## config.mk

```make
export PLATFORM = ihp-sg13g2
export DESIGN_NAME = code_lock_ctrl
export DESIGN_NICKNAME = d
export VERILOG_FILES = /design/src/rtl/code_lock_ctrl.sv
export SDC_FILE = /design/constraint.sdc
export NUM_CORES = 1
export LEC_CHECK = 0
export BUFFER_PORTS_ARGS = -buffer_cell sg13g2_buf_4
export CORE_MARGIN = 30
export CORE_UTILIZATION = 45
export DETAILED_ROUTE_END_ITERATION = 8
export GPL_TIMING_DRIVEN = 0
export PLACE_DENSITY = 0.71
export RECOVER_POWER = 50
export SLEW_MARGIN = 20
export SYNTH_ARGS = -nofsm -noshare
export SYNTH_HDL_FRONTEND = slang
export SYNTH_SLANG_ARGS = --single-unit
```

## constraint.sdc

```tcl
create_clock -name clk -period 2 [get_ports clk]
set_input_delay 0.2 -clock clk [delete_from_list [all_inputs] [get_ports clk]]
set_output_delay 0.2 -clock clk [all_outputs]
set_load 0.02 [all_outputs]
```

## src/rtl/code_lock_ctrl.sv

```systemverilog
// Keypad code-lock controller: edge-detects scanner key pulses, sequences code
// entry/compare, unlock hold, failed-attempt lockout and code reprogramming.
module code_lock_ctrl #(
   parameter int unsigned CODE_LEN    = 4,
   parameter logic [15:0] CODE_RST    = 16'h1234,
   parameter int unsigned MAX_FAIL    = 3,
   parameter int unsigned LOCK_CYCLES = 1024,
   parameter int unsigned OPEN_CYCLES = 4096
) (
   input  logic        clk,
   input  logic        rst_n,
   input  logic [8:0]  dig_key,
   input  logic        fn_key,
   input  logic        clr_key,
   input  logic        ok_key,
   input  logic        start_key,
   output logic        unlocked,
   output logic        alarm,
   output logic        err,
   output logic        match,
   output logic [2:0]  state,
   output logic [2:0]  digit_cnt,
   output logic [15:0] disp,
   output logic [2:0]  fail_cnt
);

   typedef enum logic [2:0] {
      S_IDLE  = 3'd0,
      S_ENTRY = 3'd1,
      S_CHECK = 3'd2,
      S_OPEN  = 3'd3,
      S_PROG  = 3'd4,
      S_LOCK  = 3'd5
   } state_t;

   localparam int unsigned   MAXC    = (LOCK_CYCLES > OPEN_CYCLES) ? LOCK_CYCLES : OPEN_CYCLES;
   localparam int unsigned   TW      = $clog2(MAXC);
   localparam logic [TW-1:0] OPEN_LD = TW'(OPEN_CYCLES - 1);
   localparam logic [TW-1:0] LOCK_LD = TW'(LOCK_CYCLES - 1);
   localparam logic [2:0]    LEN3    = 3'(CODE_LEN);
   localparam logic [2:0]    MAXF3   = 3'(MAX_FAIL);

   state_t        state_q, state_d;
   logic [15:0]   code_q, code_d;
   logic [15:0]   disp_q, disp_d;
   logic [2:0]    cnt_q, cnt_d;
   logic [2:0]    fail_q, fail_d;
   logic [TW-1:0] tmr_q, tmr_d;
   logic          unl_q, unl_d;
   logic          alarm_q, alarm_d;
   logic          err_q, err_d;
   logic          match_q, match_d;

   logic [8:0]    dig_prev_q;
   logic          fn_prev_q, clr_prev_q, ok_prev_q, start_prev_q;

   logic [8:0]    dig_rise;
   logic          fn_rise, clr_rise, ok_rise, start_rise;
   logic          ev_clr, ev_ok, ev_start, ev_fn, ev_dig;
   logic [3:0]    dig_val;
   logic          tmr_exp;
   logic [2:0]    fail_inc;

   assign dig_rise   = dig_key & ~dig_prev_q;
   assign fn_rise    = fn_key & ~fn_prev_q;
   assign clr_rise   = clr_key & ~clr_prev_q;
   assign ok_rise    = ok_key & ~ok_prev_q;
   assign start_rise = start_key & ~start_prev_q;

   // One winning event per cycle: clr > ok > start > fn > digit.
   assign ev_clr   = clr_rise;
   assign ev_ok    = ok_rise & ~clr_rise;
   assign ev_start = start_rise & ~clr_rise & ~ok_rise;
   assign ev_fn    = fn_rise & ~clr_rise & ~ok_rise & ~start_rise;
   assign ev_dig   = $onehot(dig_rise) & ~clr_rise & ~ok_rise & ~start_rise & ~fn_rise;

   always_comb begin
      dig_val = 4'd0;
      for (int i = 0; i < 9; i++) begin
         if (dig_rise[i]) dig_val = 4'(i + 1);
      end
   end

   assign tmr_exp  = (tmr_q == '0);
   assign fail_inc = (fail_q < MAXF3) ? fail_q + 3'd1 : fail_q;

   always_comb begin
      state_d = state_q;
      code_d  = code_q;
      disp_d  = disp_q;
      cnt_d   = cnt_q;
      fail_d  = fail_q;
      tmr_d   = tmr_q;
      err_d   = 1'b0;
      match_d = 1'b0;

      case (state_q)
         S_IDLE: begin
            if (ev_start) begin
               state_d = S_ENTRY;
               disp_d  = '0;
               cnt_d   = '0;
            end
         end

         S_ENTRY: begin
            if (ev_clr) begin
               state_d = S_IDLE;
               disp_d  = '0;
               cnt_d   = '0;
            end else if (ev_ok) begin
               state_d = S_CHECK;
            end else if (ev_start) begin
               disp_d = '0;
               cnt_d  = '0;
            end else if (ev_dig) begin
               if (cnt_q < LEN3) begin
                  disp_d = {disp_q[11:0], dig_val};
                  cnt_d  = cnt_q + 3'd1;
               end else begin
                  err_d = 1'b1;
               end
            end
         end

         S_CHECK: begin
            disp_d = '0;
            cnt_d  = '0;
            if (cnt_q == LEN3 && disp_q == code_q) begin
               match_d = 1'b1;
               fail_d  = '0;
               state_d = S_OPEN;
               tmr_d   = OPEN_LD;
            end else begin
               err_d  = 1'b1;
               fail_d = fail_inc;
               if (fail_inc == MAXF3) begin
                  state_d = S_LOCK;
                  tmr_d   = LOCK_LD;
               end else begin
                  state_d = S_IDLE;
               end
            end
         end

         S_OPEN: begin
            tmr_d = tmr_q - 1'b1;
            if (tmr_exp || ev_clr || ev_start) begin
               state_d = S_IDLE;
            end else if (ev_fn) begin
               state_d = S_PROG;
               disp_d  = '0;
               cnt_d   = '0;
            end
         end

         // The OPEN hold timer keeps running while reprogramming.
         S_PROG: begin
            tmr_d = tmr_q - 1'b1;
            if (tmr_exp) begin
               state_d = S_IDLE;
               disp_d  = '0;
               cnt_d   = '0;
            end else if (ev_clr) begin
               state_d = S_OPEN;
               disp_d  = '0;
               cnt_d   = '0;
            end else if (ev_ok) begin
               disp_d = '0;
               cnt_d  = '0;
               if (cnt_q == LEN3) begin
                  code_d  = disp_q;
                  match_d = 1'b1;
                  state_d = S_OPEN;
                  tmr_d   = OPEN_LD;
               end else begin
                  err_d = 1'b1;
               end
            end else if (ev_dig) begin
               if (cnt_q < LEN3) begin
                  disp_d = {disp_q[11:0], dig_val};
                  cnt_d  = cnt_q + 3'd1;
               end else begin
                  err_d = 1'b1;
               end
            end
         end

         S_LOCK: begin
            tmr_d = tmr_q - 1'b1;
            if (tmr_exp) begin
               state_d = S_IDLE;
               fail_d  = '0;
            end
         end

         default: begin
            state_d = S_IDLE;
            disp_d  = '0;
            cnt_d   = '0;
         end
      endcase

      unl_d   = (state_d == S_OPEN) || (state_d == S_PROG);
      alarm_d = (state_d == S_LOCK);
   end

   always_ff @(posedge clk or negedge rst_n) begin
      if (!rst_n) begin
         state_q      <= S_IDLE;
         code_q       <= CODE_RST;
         disp_q       <= '0;
         cnt_q        <= '0;
         fail_q       <= '0;
         tmr_q        <= '0;
         unl_q        <= 1'b0;
         alarm_q      <= 1'b0;
         err_q        <= 1'b0;
         match_q      <= 1'b0;
         dig_prev_q   <= '0;
         fn_prev_q    <= 1'b0;
         clr_prev_q   <= 1'b0;
         ok_prev_q    <= 1'b0;
         start_prev_q <= 1'b0;
      end else begin
         state_q      <= state_d;
         code_q       <= code_d;
         disp_q       <= disp_d;
         cnt_q        <= cnt_d;
         fail_q       <= fail_d;
         tmr_q        <= tmr_d;
         unl_q        <= unl_d;
         alarm_q      <= alarm_d;
         err_q        <= err_d;
         match_q      <= match_d;
         dig_prev_q   <= dig_key;
         fn_prev_q    <= fn_key;
         clr_prev_q   <= clr_key;
         ok_prev_q    <= ok_key;
         start_prev_q <= start_key;
      end
   end

   assign unlocked  = unl_q;
   assign alarm     = alarm_q;
   assign err       = err_q;
   assign match     = match_q;
   assign state     = state_q;
   assign digit_cnt = cnt_q;
   assign disp      = disp_q;
   assign fail_cnt  = fail_q;

endmodule

```

# Yosys cells after proc, flatten, opt, wreduce, memory -nomap -nowiden
# Cells that the tools add are included.
# word_totals
regBits,70
latchBits,0
mem_bits_rw,0
romBits,0
in_bits,15
output_inout_bits,29
wordCells,159
memories,0
# op_classes
addsub,11
mul,0
n_div,0
n_lt_le_gt_ge,2
eq_ne,18
shift,0
mux,74
bitwise,26
n_reduce_logical,13
# op_table
cell,n
$mux W16,11
$pmux W16 S5,1
$mux W3,26
$mux W12,6
$pmux W12 S3,1
$mux W4,7
$pmux W3 S6,1
$eq A16 B16 Y1,1
$mux W1,16
$eq A3 B3 Y1 const B,5
$pmux W3 S5,1
$and A1 B1 Y1,14
$eq A3 B2 Y1 const B,4
$logic_not A12 Y1,1
$sub A12 B1 Y12 const B,1
$not A1 Y1,10
$reduce_and A5 Y1,2
$and A9 B9 Y9,1
$not A9 Y9,1
$add A1 B1 Y2,4
$ne A2 B2 Y1 const B,4
$add A2 B2 Y3,2
$add A3 B1 Y3 const B,2
$ne A3 B3 Y1 const B,2
17 further kinds,20

# Longest topological paths before layout
# Gate-level depths: netlist of the first run.
# depth
depth_word,17
depth_mapped,10
ltp_nobuf,7

# Worst setup path before layout of the first run
# Ideal clock, no wire load.
# synth_path
path_type,input to register
start,in dig_key[3]
end,reg disp_q[6] (netlist: disp[6])
setup_ps,122
arrival_ps,1395
t_required_ps,1878
setup_slack_ps,483
stages,9
n_path_buf,2
path_cell_list,nor2b_1 > xnor2_1 > xnor2_1 > mux2_1 > o21ai_1 > and2_1 > buf_4 > buf_8 > mux2_1
# synth_between
elab_chain_cells,15
elab_cells_between_ends,18
classes_between,4 x add/sub; 1 x eq/ne; 8 x mux; 5 x bitwise
# synth_lines
item,line,source
from (decl),12,"input logic [8:0] dig_key,"
$and A9 B9 Y9 *,64,assign dig_rise = dig_key & ~dig_prev_q;
$add A1 B1 Y2 (not written as such) *,75,assign ev_dig = $onehot(dig_rise) & ~clr_rise & ~ok_rise & ~start_rise & ~fn_rise;
$add A2 B2 Y3 (not written as such) *,75,
$add A3 B3 Y4 (not written as such) *,75,
$add A4 B1 Y4 (not written as such) *,75,
$eq A4 B1 Y1 *,75,
$and A1 B1 Y1 * (4 in series),75,
$mux W16 *,-,
"$mux W16, on equally long branches (3 in series)",-,
$pmux W16 S5 *,-,
to (signal assigned),228,disp_q <= disp_d;
to (decl),45,"logic [15:0] disp_q, disp_d;"
# Every way passes the cells marked *; elsewhere a longest branch is shown, timed or not. The select of a mux whose other input is x is not followed.
# A chain may end at the register's enable or synchronous reset.

# Worst setup path in the final report of the first run
# layout_path
start,in dig_key[2]
end,reg disp_q[15] (netlist: disp[15])
# The elaborated chain is that of the path after synthesis.

==> results of run 1 <==
-- logic make-up after synthesis --
group	share of synthesized area, %
AND/OR/NAND/NOR	22.38
flip-flops	52.23
AO/OA/AOI/OAI	8.948
multiplexers	8.843
buffers and inverters	3.178
XOR/XNOR	4.421
-- sequential cells by signal (all words and copies together) (netlist names) --
name	cells
state	3
match	1
clr_prev_q	1
start_prev_q	1
tmr_q	12
ok_prev_q	1
dig_prev_q	9
digit_cnt	3
fail_cnt	3
unlocked	1
code_q	16
err	1
alarm	1
fn_prev_q	1
disp	16
-- worst max-delay path by stage --
stage / startpoint / to / cells past startpoint
after floorplan: dig_key[3] / disp[6] / 9
after global placement: dig_key[3] / disp[11] / 10
after detailed placement: tmr_q[0] / disp[1] / 10
after CTS: tmr_q[0] / digit_cnt[1] / 10
after global routing: dig_key[2] / disp[15] / 12
final: dig_key[2] / disp[15] / 12
-- power by group through the flow --
stage	clock network, µW	registers (µW)	logic, µW
floorplan	0	2310	594
global placement	0	2300	885
detailed placement	0	2300	954
CTS	1030	2290	979
global route	1090	2310	1050
finish	1010	2290	956
-- timing repair --
action                                  in CTS  in global routing
pin swaps                                    0                  2
hold buffers                                13                  0
gates cloned                                 0                  0
setup buffers                                0                  4
endpoints found under the setup margin      12                 16
resized for setup                            1                  3
hold endpoints to repair                    13                  0
-- layout make-up --
cell class | instances | area (µm²) | area share (%)
Clock buffer | 17 | 391.9 | 4.946
Multi-Input combinational cell | 273 | 2939 | 37.10
Inverter | 13 | 70.76 | 0.8931
Sequential cell | 70 | 3429 | 43.28
Buffer | 11 | 137.9 | 1.740
Timing Repair Buffer | 81 | 899.9 | 11.36
Clock inverter | 10 | 54.43 | 0.6870
-- cells in the mapped netlist --
cell,instances,area share [%]
dfrbpq_1,70,52
nor2_1,36,4.0
o21ai_1,36,5.0
mux2_1,32,8.8
nor2b_1,24,3.3
nand2_1,19,2.1
nand2b_1,16,2.2
xnor2_1,15,3.3
inv_1,13,1.1
a21oi_1,12,1.7
nand3_1,12,1.7
a22oi_1,9,1.5
and2_1,8,1.1
nor2b_2,8,1.5
nor3_1,8,1.1
nand4_1,7,1.2
buf_1,6,0.66
nor4_1,5,0.83
or2_1,5,0.69
xor2_1,5,1.1
and4_1,3,0.66
buf_8,3,1.1
nand3b_1,3,0.58
a21o_1,2,0.39
a221oi_1,2,0.44
nor4_2,2,0.66
or4_1,2,0.44
buf_2,1,0.14
buf_4,1,0.22
nand2_2,1,0.17
nor2_2,1,0.17
-- critical path, delay by kind of cell --
| family | cells | cell delay (ns) |
|---|---|---|
| AND/OR/NAND/NOR | 4 | 0.60 |
| multiplexers | 1 | 0.19 |
| AO/OA/AOI/OAI | 2 | 0.21 |
| buffers and inverters | 5 | 0.92 |
-- through the flow --
stage | cells | cell area (µm²)
floorplan | 367 | 6566
global placement | 410 | 7190
detailed placement | 431 | 7343
CTS | 471 | 8003
global route | 475 | 7923
finish | 475 | 7923
-- metal layers --
layer	routed length [µm]	vias to the layer above
Metal4	389	0
Metal1	-	1533
Metal3	5342	78
Metal2	6852	1337
Metal5	0	-
==> run metrics, run 1 <==
crit-path cells dlygate4sd3_1 > dlygate4sd2_1 > nor2b_1 > a22oi_1 > and4_1 > o21ai_1 > nor3_1 > and2_1 > buf_4 > buf_8 > buf_2 > mux2_1; Critical Path Max Stage Delay 0.35 ns; FF-to-FF Start tmr_q[0]; Die Y 180.8 µm; Worst Hold Launch disp[12]; grt total ovfl 0; Crit Path Class in2reg; proportion of power drawn by the clock network 23.8%; Initial Utilization 46.51%; initial antenna violation count 0; Post-Syn Area 6566 µm²; status finished with violations; # nets final 482; Yosys reg bits 70; synth warn 1; fin crit share 95.41%; largest net degree at the start of global routing 17; vias in the first global route 2,964; Pleak 0.4329 µW; dpl ws -0.04480 ns; global-route wire length before repair 19,610 µm; hold path cells 1; H-tree levels 4; Die ar. 32,690 µm²; part of the power in registers 53.8%; MaxCap Viol Count 0; Placer Congestion 0.4901; CTS root buf buf_4; worst-case clock buffer depth 2; Sw Ratio 25.21%; Post-Route Utilization 56.12%; Metal3 usage 7.973%; DRT Wirelength 12,590 µm; IO Port Bufs 43; most common cell after layout, fill and taps aside dfrbpq_1; Skew-Pair Late Insertion Delay 0.34 ns; grt Metal2 use 13.58%; Area Overhead vs Synth 20.67%; ANT cells 0; detailed placement HPWL 9664 µm; pins over their fanout limit 1; reg-to-reg slack, setup 0.12 ns; Core Rows 31; Crit Path Max Fanout 8; Metal4 GRT Util 0%; Filler cells 768; Int Pwr 3183 µW; drt first pass iters 4; Worst-Margin Slew 0.3259 ns; clock tree from TritonCTS done; share of cells above drive strength 1 11.58%; Power Density 537.3 nW/µm²; drt via density 6.206; Tap Cells 0; Yosys cell types 31; DR iter-0 viols 124; WP data required 2.22 ns; GRT Total Usage 5.234%; Num CTS Buffers 17; Highest Clock Rate 524.1 MHz; Slew HR 87.00%; FF-to-FF path depth 10; Setup-failing EPs final 0; Startpoint Class input pin; Post-Syn Nets 382; Core ar. 14,120 µm²; clock-pin slew on the worst setup and hold paths 0.03 ns; register area share after synthesis 52.23%; Avg WL per Cell 26.49 µm; P_sw 1073 µW; busiest layer in global routing Metal2; unrepaired setup endpoints after global routing false; Worst Skew 0.004549 ns; total power 4257 µW; Final Critical Period 1.908 ns; Die X-Extent 180.8 µm; Hold Path End code_q[12]; Worst Setup End Kind flop; post-route ant nets 0; combinational power share 22.5%; clk sinks 70; Max VDD drop 6578 µV; Hold Violations, Final 0; most frequent cells in the layout dfrbpq_1 (70), buf_1 (45), nor2_1 (36), o21ai_1 (36), mux2_1 (32); synthesized area per cell 17.89 µm²; Syn Inst Count 367; Worst R2R End disp[8]; Hold WC Path Type reg2reg; TNS Setup 0 ns; violated checks max-fanout violations; I/O pin total 44; max-slew violation count 0; Worst Path Arrival 2.13 ns; routed vias 2,948; setup slack after layout 0.09181 ns; Min Hold Slack 0.3135 ns; DRC errors left 0; CP max-delay cell dlygate4sd3_1
No activity file was read; power rests on OpenSTA's default activity.
==> run 2, diff against run 1 <==
--- a/config.mk
+++ b/config.mk
@@ -7,10 +7,11 @@
 export LEC_CHECK = 0
 export BUFFER_PORTS_ARGS = -buffer_cell sg13g2_buf_4
 export CORE_MARGIN = 30
-export CORE_UTILIZATION = 45
+export CORE_UTILIZATION = 35
 export DETAILED_ROUTE_END_ITERATION = 8
 export GPL_TIMING_DRIVEN = 0
-export PLACE_DENSITY = 0.71
+export MAX_ROUTING_LAYER = Metal4
+export PLACE_DENSITY = 0.59
 export RECOVER_POWER = 50
 export SLEW_MARGIN = 20
 export SYNTH_ARGS = -nofsm -noshare
==> run 2 against run 1 <==
Compared with the run above: the run still ends with max-fanout violations unresolved; die area up 19%; sequential power hardly changed; critical path type unchanged; via count shrank 1.5%; worst setup slack improved by 0.027 ns; routed wire length grew 3.2%; largest cell class unchanged; clock skew is essentially flat; worst hold slack lost 0.0084 ns; non-clock buffer count decreased by 3.
==> run metrics, run 2 (same netlist as run 1, synthesis figures left out) <==
status finished with violations; violated checks max-fanout violations; drt via density 6.150 (-0.90%); DRT Wirelength 12,990 µm (+3.2%); busiest layer in global routing Metal2; grt total ovfl 0 (unchanged); Filler cells 1,128 (+47%); DR iter-0 viols 116 (-6.5%); Area Overhead vs Synth 20.31%; Hold WC Path Type in2async; Core ar. 18,550 µm² (+31%); Tap Cells 0 (unchanged); most frequent cells in the layout dfrbpq_1 (70), buf_1 (43), nor2_1 (36), o21ai_1 (36), mux2_1 (32); max-slew violation count 0 (unchanged); fin crit share 94.06% (-1.4 points); unrepaired setup endpoints after global routing false; Worst Path Arrival 2.10 ns (-0.03 ns); Highest Clock Rate 531.6 MHz (+1.4%); most common cell after layout, fill and taps aside dfrbpq_1; ANT cells 0 (unchanged); total power 4259 µW (about the same); Max VDD drop 5972 µV (-9.2%); WP data required 2.21 ns (about the same); Crit Path Max Fanout 8 (unchanged); Min Hold Slack 0.3051 ns (-0.008369 ns); part of the power in registers 53.7% (about the same); Worst R2R End disp[3]; Skew-Pair Late Insertion Delay 0.33 ns (about the same); Hold Violations, Final 0 (unchanged); clock-pin slew on the worst setup and hold paths 0.03 ns (about the same); global-route wire length before repair 20,290 µm (+3.5%); Worst Skew 0.004649 ns (+0.0001003 ns); Critical Path Max Stage Delay 0.35 ns (about the same); Worst-Margin Slew 0.2955 ns (-0.03037 ns); Die X-Extent 197.0 µm (+8.9%); crit-path cells dlygate4sd3_1 > dlygate4sd2_1 > nor2b_1 > nor4_1 > nand2_1 > mux2_1 > o21ai_1 > and2_1 > buf_4 > buf_8 > buf_2 > mux2_1; share of cells above drive strength 1 11.86% (+0.29 points); CP max-delay cell dlygate4sd3_1; Worst Setup End Kind flop; Die ar. 38,800 µm² (+19%); H-tree levels 4 (unchanged); Pleak 0.7085 µW (+64%); Sw Ratio 25.30% (+0.083 points); largest net degree at the start of global routing 17 (unchanged); Int Pwr 3181 µW (about the same); Placer Congestion 0.6019 (+23%); proportion of power drawn by the clock network 24.0% (+0.2 points); Avg WL per Cell 27.51 µm (+3.8%); FF-to-FF path depth 10 (unchanged); clk sinks 70 (unchanged); Crit Path Class in2reg; pins over their fanout limit 1 (unchanged); Num CTS Buffers 17 (unchanged); Metal3 usage 7.282% (-0.69 points); drt first pass iters 4 (unchanged); # nets final 479 (-0.62%); worst-case clock buffer depth 2 (unchanged); Final Critical Period 1.881 ns (-0.02702 ns); dpl ws -0.07060 ns (-0.02580 ns); I/O pin total 44 (unchanged); MaxCap Viol Count 0 (unchanged); clock tree from TritonCTS done; Slew HR 88.21% (+1.2 points); Core Rows 36 (+16%); Startpoint Class input pin; IO Port Bufs 43 (unchanged); P_sw 1077 µW (+0.38%); Die Y 197.0 µm (+8.9%); Setup-failing EPs final 0 (unchanged); Power Density 539.1 nW/µm² (+0.34%); grt Metal2 use 11.71% (-1.9 points); FF-to-FF Start tmr_q[0]; GRT Total Usage 6.413% (+1.2 points); detailed placement HPWL 10,080 µm (+4.3%); CTS root buf buf_4; initial antenna violation count 0 (unchanged); Post-Route Utilization 42.59% (-14 points); post-route ant nets 0 (unchanged); combinational power share 22.3% (-0.2 points); routed vias 2,903 (-1.5%); Metal4 GRT Util 0% (unchanged); vias in the first global route 3,133 (+5.7%); DRC errors left 0 (unchanged); Initial Utilization 35.40% (-11 points); cell mode on critical path mux2_1; setup slack after layout 0.1188 ns (+0.02702 ns); reg-to-reg slack, setup 0.18 ns (+0.06 ns)
## run 2: changes by cell type in the layout (fill, tap and decap cells not counted), sizes merged
cell,delta
dlygate4sd2,-2
buf,-1
## run 2: cell type report
type	instances	area (µm²)	area share (%)
flip-flops and latches	70	3429	43.41
multi-input cells	273	2939	37.21
repair buffers	78	876.4	11.09
clock buffers	17	391.9	4.961
plain buffers	11	137.9	1.746
inverters	13	70.76	0.8957
clock inverters	10	54.43	0.6890
## run 2: worst max-delay path: cells and delay by family
family                 cells  cell delay (ns)
AND/OR/NAND/NOR            4             0.54
AO/OA/AOI/OAI              1             0.10
buffers and inverters      5             0.93
multiplexers               2             0.31
## run 2: stage by stage
step | cell area (µm²) | instances | setup TNS [ns]
after floorplan | 6566 | 367 | 0
after global placement | 7190 | 410 | 0
after detailed placement | 7343 | 431 | -0.6733
after CTS | 8011 | 472 | 0
after global routing | 7900 | 472 | 0
final | 7900 | 472 | 0
## run 2: per-layer routing
layer | wire length, µm | vias up
Metal5 | 0 | -
Metal4 | 303 | 0
Metal3 | 5504 | 40
Metal2 | 7178 | 1331
Metal1 | - | 1532
## run 2: how the worst max path moves through the flow
| stage | from | endpoint | slack (ns) | depth (start not counted) |
|---|---|---|---|---|
| global route | dig_key[6] | disp[10] | 0.02 | 11 |
| global placement | tmr_q[7] | disp[5] | 0.22 | 9 |
| detailed placement | tmr_q[0] | disp[8] | -0.07 | 10 |
| finish | dig_key[6] | disp[11] | 0.12 | 12 |
| floorplan | dig_key[3] | disp[6] | 0.48 | 9 |
| CTS | dig_key[1] | disp[11] | 0.07 | 12 |
## run 2: power groups by stage
| stage | clock, µW | combinational [µW] | sequential [µW] |
|---|---|---|---|
| after CTS | 1040 | 989 | 2290 |
| after floorplan | 0 | 594 | 2310 |
| after global placement | 0 | 901 | 2300 |
| after global routing | 1100 | 1050 | 2310 |
| final | 1020 | 950 | 2290 |
| after detailed placement | 0 | 959 | 2310 |
## run 2: timing repair
action / 4_1_cts / 5_1_grt
hold buffers: 13 / 0
resized for setup: 1 / 2
hold endpoints to repair: 13 / 0
setup endpoints to repair: 15 / 15
setup buffers: 1 / 0
pin swaps: 1 / 0
==> run 3, diff against run 2 <==
--- a/config.mk
+++ b/config.mk
@@ -11,7 +11,6 @@
 export DETAILED_ROUTE_END_ITERATION = 8
 export GPL_TIMING_DRIVEN = 0
 export MAX_ROUTING_LAYER = Metal4
-export PLACE_DENSITY = 0.59
 export RECOVER_POWER = 50
 export SLEW_MARGIN = 20
 export SYNTH_ARGS = -nofsm -noshare
==> constraint.sdc (replaced) <==
create_clock -name clk -period 2 [get_ports clk]
set_input_delay 0.2 -clock clk [delete_from_list [all_inputs] [get_ports clk]]
set_output_delay 0.2 -clock clk [all_outputs]
set_load 0.1 [all_outputs]
==> run 3 against run 2 <==
Compared with the run above: the flow still finishes with violations (max-fanout violations); sequential power about the same; count of clock-buffer cells in the layout unchanged; clock power about the same; critical path depth unchanged; sequential cell count unchanged; sequential share of layout area down 0.58 points; routed wire length down 2.7%; worst hold slack better by 0.010 ns; global-route usage down 0.26 points; via count down 0.48%; utilization up 0.58 points.
==> run metrics, run 3 (same netlist as run 1, synthesis figures left out) <==
status finished with violations; violated checks max-fanout violations; clk sinks 70 (unchanged); Highest Clock Rate 529.8 MHz (-0.34%); Die ar. 38,800 µm² (unchanged); IO Port Bufs 43 (unchanged); worst-case clock buffer depth 2 (unchanged); largest net degree at the start of global routing 17 (unchanged); Crit Path Class in2reg; most frequent cells in the layout dfrbpq_1 (70), buf_1 (38), nor2_1 (36), o21ai_1 (36), mux2_1 (32); drt first pass iters 4 (unchanged); cell mode on critical path xnor2_1; clock-pin slew on the worst setup and hold paths 0.03 ns (about the same); Final Critical Period 1.888 ns (+0.006350 ns); CP top delay family buffers and inverters; initial antenna violation count 0 (unchanged); clock tree from TritonCTS done; Core ar. 18,550 µm² (unchanged); Die Y 197.0 µm (unchanged); Min Hold Slack 0.3156 ns (+0.01042 ns); Worst Path Arrival 2.10 ns (about the same); DRC errors left 0 (unchanged); TNS Setup 0 ns (unchanged); Power Density 558.3 nW/µm² (+3.6%); part of the power in registers 51.2% (-2.5 points); Sw Ratio 28.64% (+3.3 points); Critical Path Max Stage Delay 0.35 ns (about the same); DR iter-0 viols 127 (+9.5%); area of the multi-input gates 2943 µm² (+0.12%); CTS root buf buf_4; Skew-Pair Late Insertion Delay 0.33 ns (about the same); drt via density 6.057 (-1.5%); Worst Skew 0.004782 ns (+0.0001328 ns); Placer Congestion 0.6051 (+0.53%); Core Rows 36 (unchanged); Hold Violations, Final 0 (unchanged); H-tree levels 4 (unchanged); Max VDD drop 6378 µV (+6.8%); Pleak 0.7009 µW (-1.1%); Buf/Inv on CP 5 (unchanged); Hold WC Path Type reg2reg; Sequential Area 3429 µm² (unchanged); proportion of power drawn by the clock network 22.8% (-1.2 points); MaxCap Viol Count 0 (unchanged); Avg WL per Cell 26.50 µm (-3.7%); Slew HR 82.56% (-5.6 points); Num CTS Buffers 17 (unchanged); GRT Total Usage 6.154% (-0.26 points); share of cells above drive strength 1 13.84% (+2.0 points); DRT Wirelength 12,640 µm (-2.7%); pins over their fanout limit 1 (unchanged); I/O pin total 44 (unchanged); grt total ovfl 0 (unchanged); ANT cells 0 (unchanged); crit-path cells dlygate4sd3_1 > dlygate4sd2_1 > nand2b_1 > xnor2_1 > xnor2_1 > or2_1 > o21ai_1 > and2_1 > buf_4 > buf_8 > buf_2 > mux2_1; unrepaired setup endpoints after global routing false; # nets final 484 (+1.0%); Filler cells 1,142 (+1.2%); detailed placement HPWL 9872 µm (-2.1%); WP data required 2.21 ns (about the same); Startpoint Class input pin; vias in the first global route 3,002 (-4.2%); P_sw 1280 µW (+19%); combinational power share 26.0% (+3.7 points); Tap Cells 0 (unchanged); most common cell after layout, fill and taps aside dfrbpq_1; Int Pwr 3189 µW (+0.25%); Setup-failing EPs final 0 (unchanged); CP max-delay cell dlygate4sd3_1; fin crit share 94.38% (+0.32 points); routed vias 2,889 (-0.48%); Worst Setup End Kind flop; Crit Path Max Fanout 8 (unchanged); Area Overhead vs Synth 21.94%; global-route wire length before repair 19,680 µm (-3.0%); post-route ant nets 0 (unchanged); Die X-Extent 197.0 µm (unchanged); max-slew violation count 0 (unchanged); Worst-Margin Slew 0.4372 ns (+0.1417 ns); Initial Utilization 35.40% (unchanged)
run 3: changes by cell type in the layout (fill, tap and decap cells not counted):
cell / before / now
buf_4: 21 / 29
buf_1: 43 / 38
nor2b_1: 24 / 23
buf_2: 3 / 4
nor2b_2: 8 / 9
dlygate4sd2_1: 7 / 8
run 3: worst reg2reg max path, delay by kind of cell, from the launching register on:
| family | cells | stage delay [ns] |
|---|---|---|
| and+or+nand+nor | 5 | 0.59 |
| DFF | 1 | 0.24 |
| buffers and inverters | 4 | 0.60 |
| muxes | 1 | 0.12 |
| AOI/OAI and AO/OA | 1 | 0.15 |
run 3: metrics by stage:
stage,setup WS (ns),total power [µW],area [µm²],util [%],cells
after floorplan,0.3349,3115,6566,-,367
after global placement,0.2379,3405,7190,38.76,410
after detailed placement,-0.04617,3477,7350,39.62,432
after CTS,0.006643,4526,8011,43.18,472
after global routing,0.006316,4661,8007,43.16,477
final,0.1125,4470,8007,43.16,477
run 3: power by group through the flow:
stage	registers (µW)	logic, µW	clock network [µW]
after floorplan	2520	598	0
after global placement	2300	1110	0
after detailed placement	2300	1170	0
after CTS	2290	1190	1050
after global routing	2310	1260	1090
final	2290	1160	1020
run 3: area by class of cell:
class,instances,area share (%)
inverter,13,0.8838
buffer,11,1.722
clock inverter,10,0.6798
multi-input combinational,273,36.76
clock buffer,17,4.895
timing repair buffer,83,12.24
sequential,70,42.83
run 3: worst paths after layout:
kind	from	slack (ns)	endpoint	depth (start not counted)
min in group asynchronous	rst_n	0.46	digit_cnt[2]	3
hold / removal	code_q[9]	0.32	code_q[9]	2
max in group asynchronous	rst_n	0.99	dig_prev_q[0]	5
hold reg to reg	code_q[9]	0.32	code_q[9]	2
setup / recovery	dig_key[1]	0.11	disp[15]	12
setup reg to reg	tmr_q[0]	0.19	disp[3]	11
run 3: repair_timing:
action / 4_1_cts / 5_1_grt
endpoints found under the hold margin: 13 / 0
setup buffers: 0 / 5
gates resized for setup: 1 / 3
hold buffers: 13 / 0
setup endpoints to repair: 12 / 15
pin swaps: 0 / 2
run 3: per-layer routing:
metal   track usage [%]  vias up  wire (µm)
Metal1                -     1539          -
Metal2            11.19     1311       6969
Metal3            7.025       39       5517
Metal4                0        0        155
Metal5                -        -          0
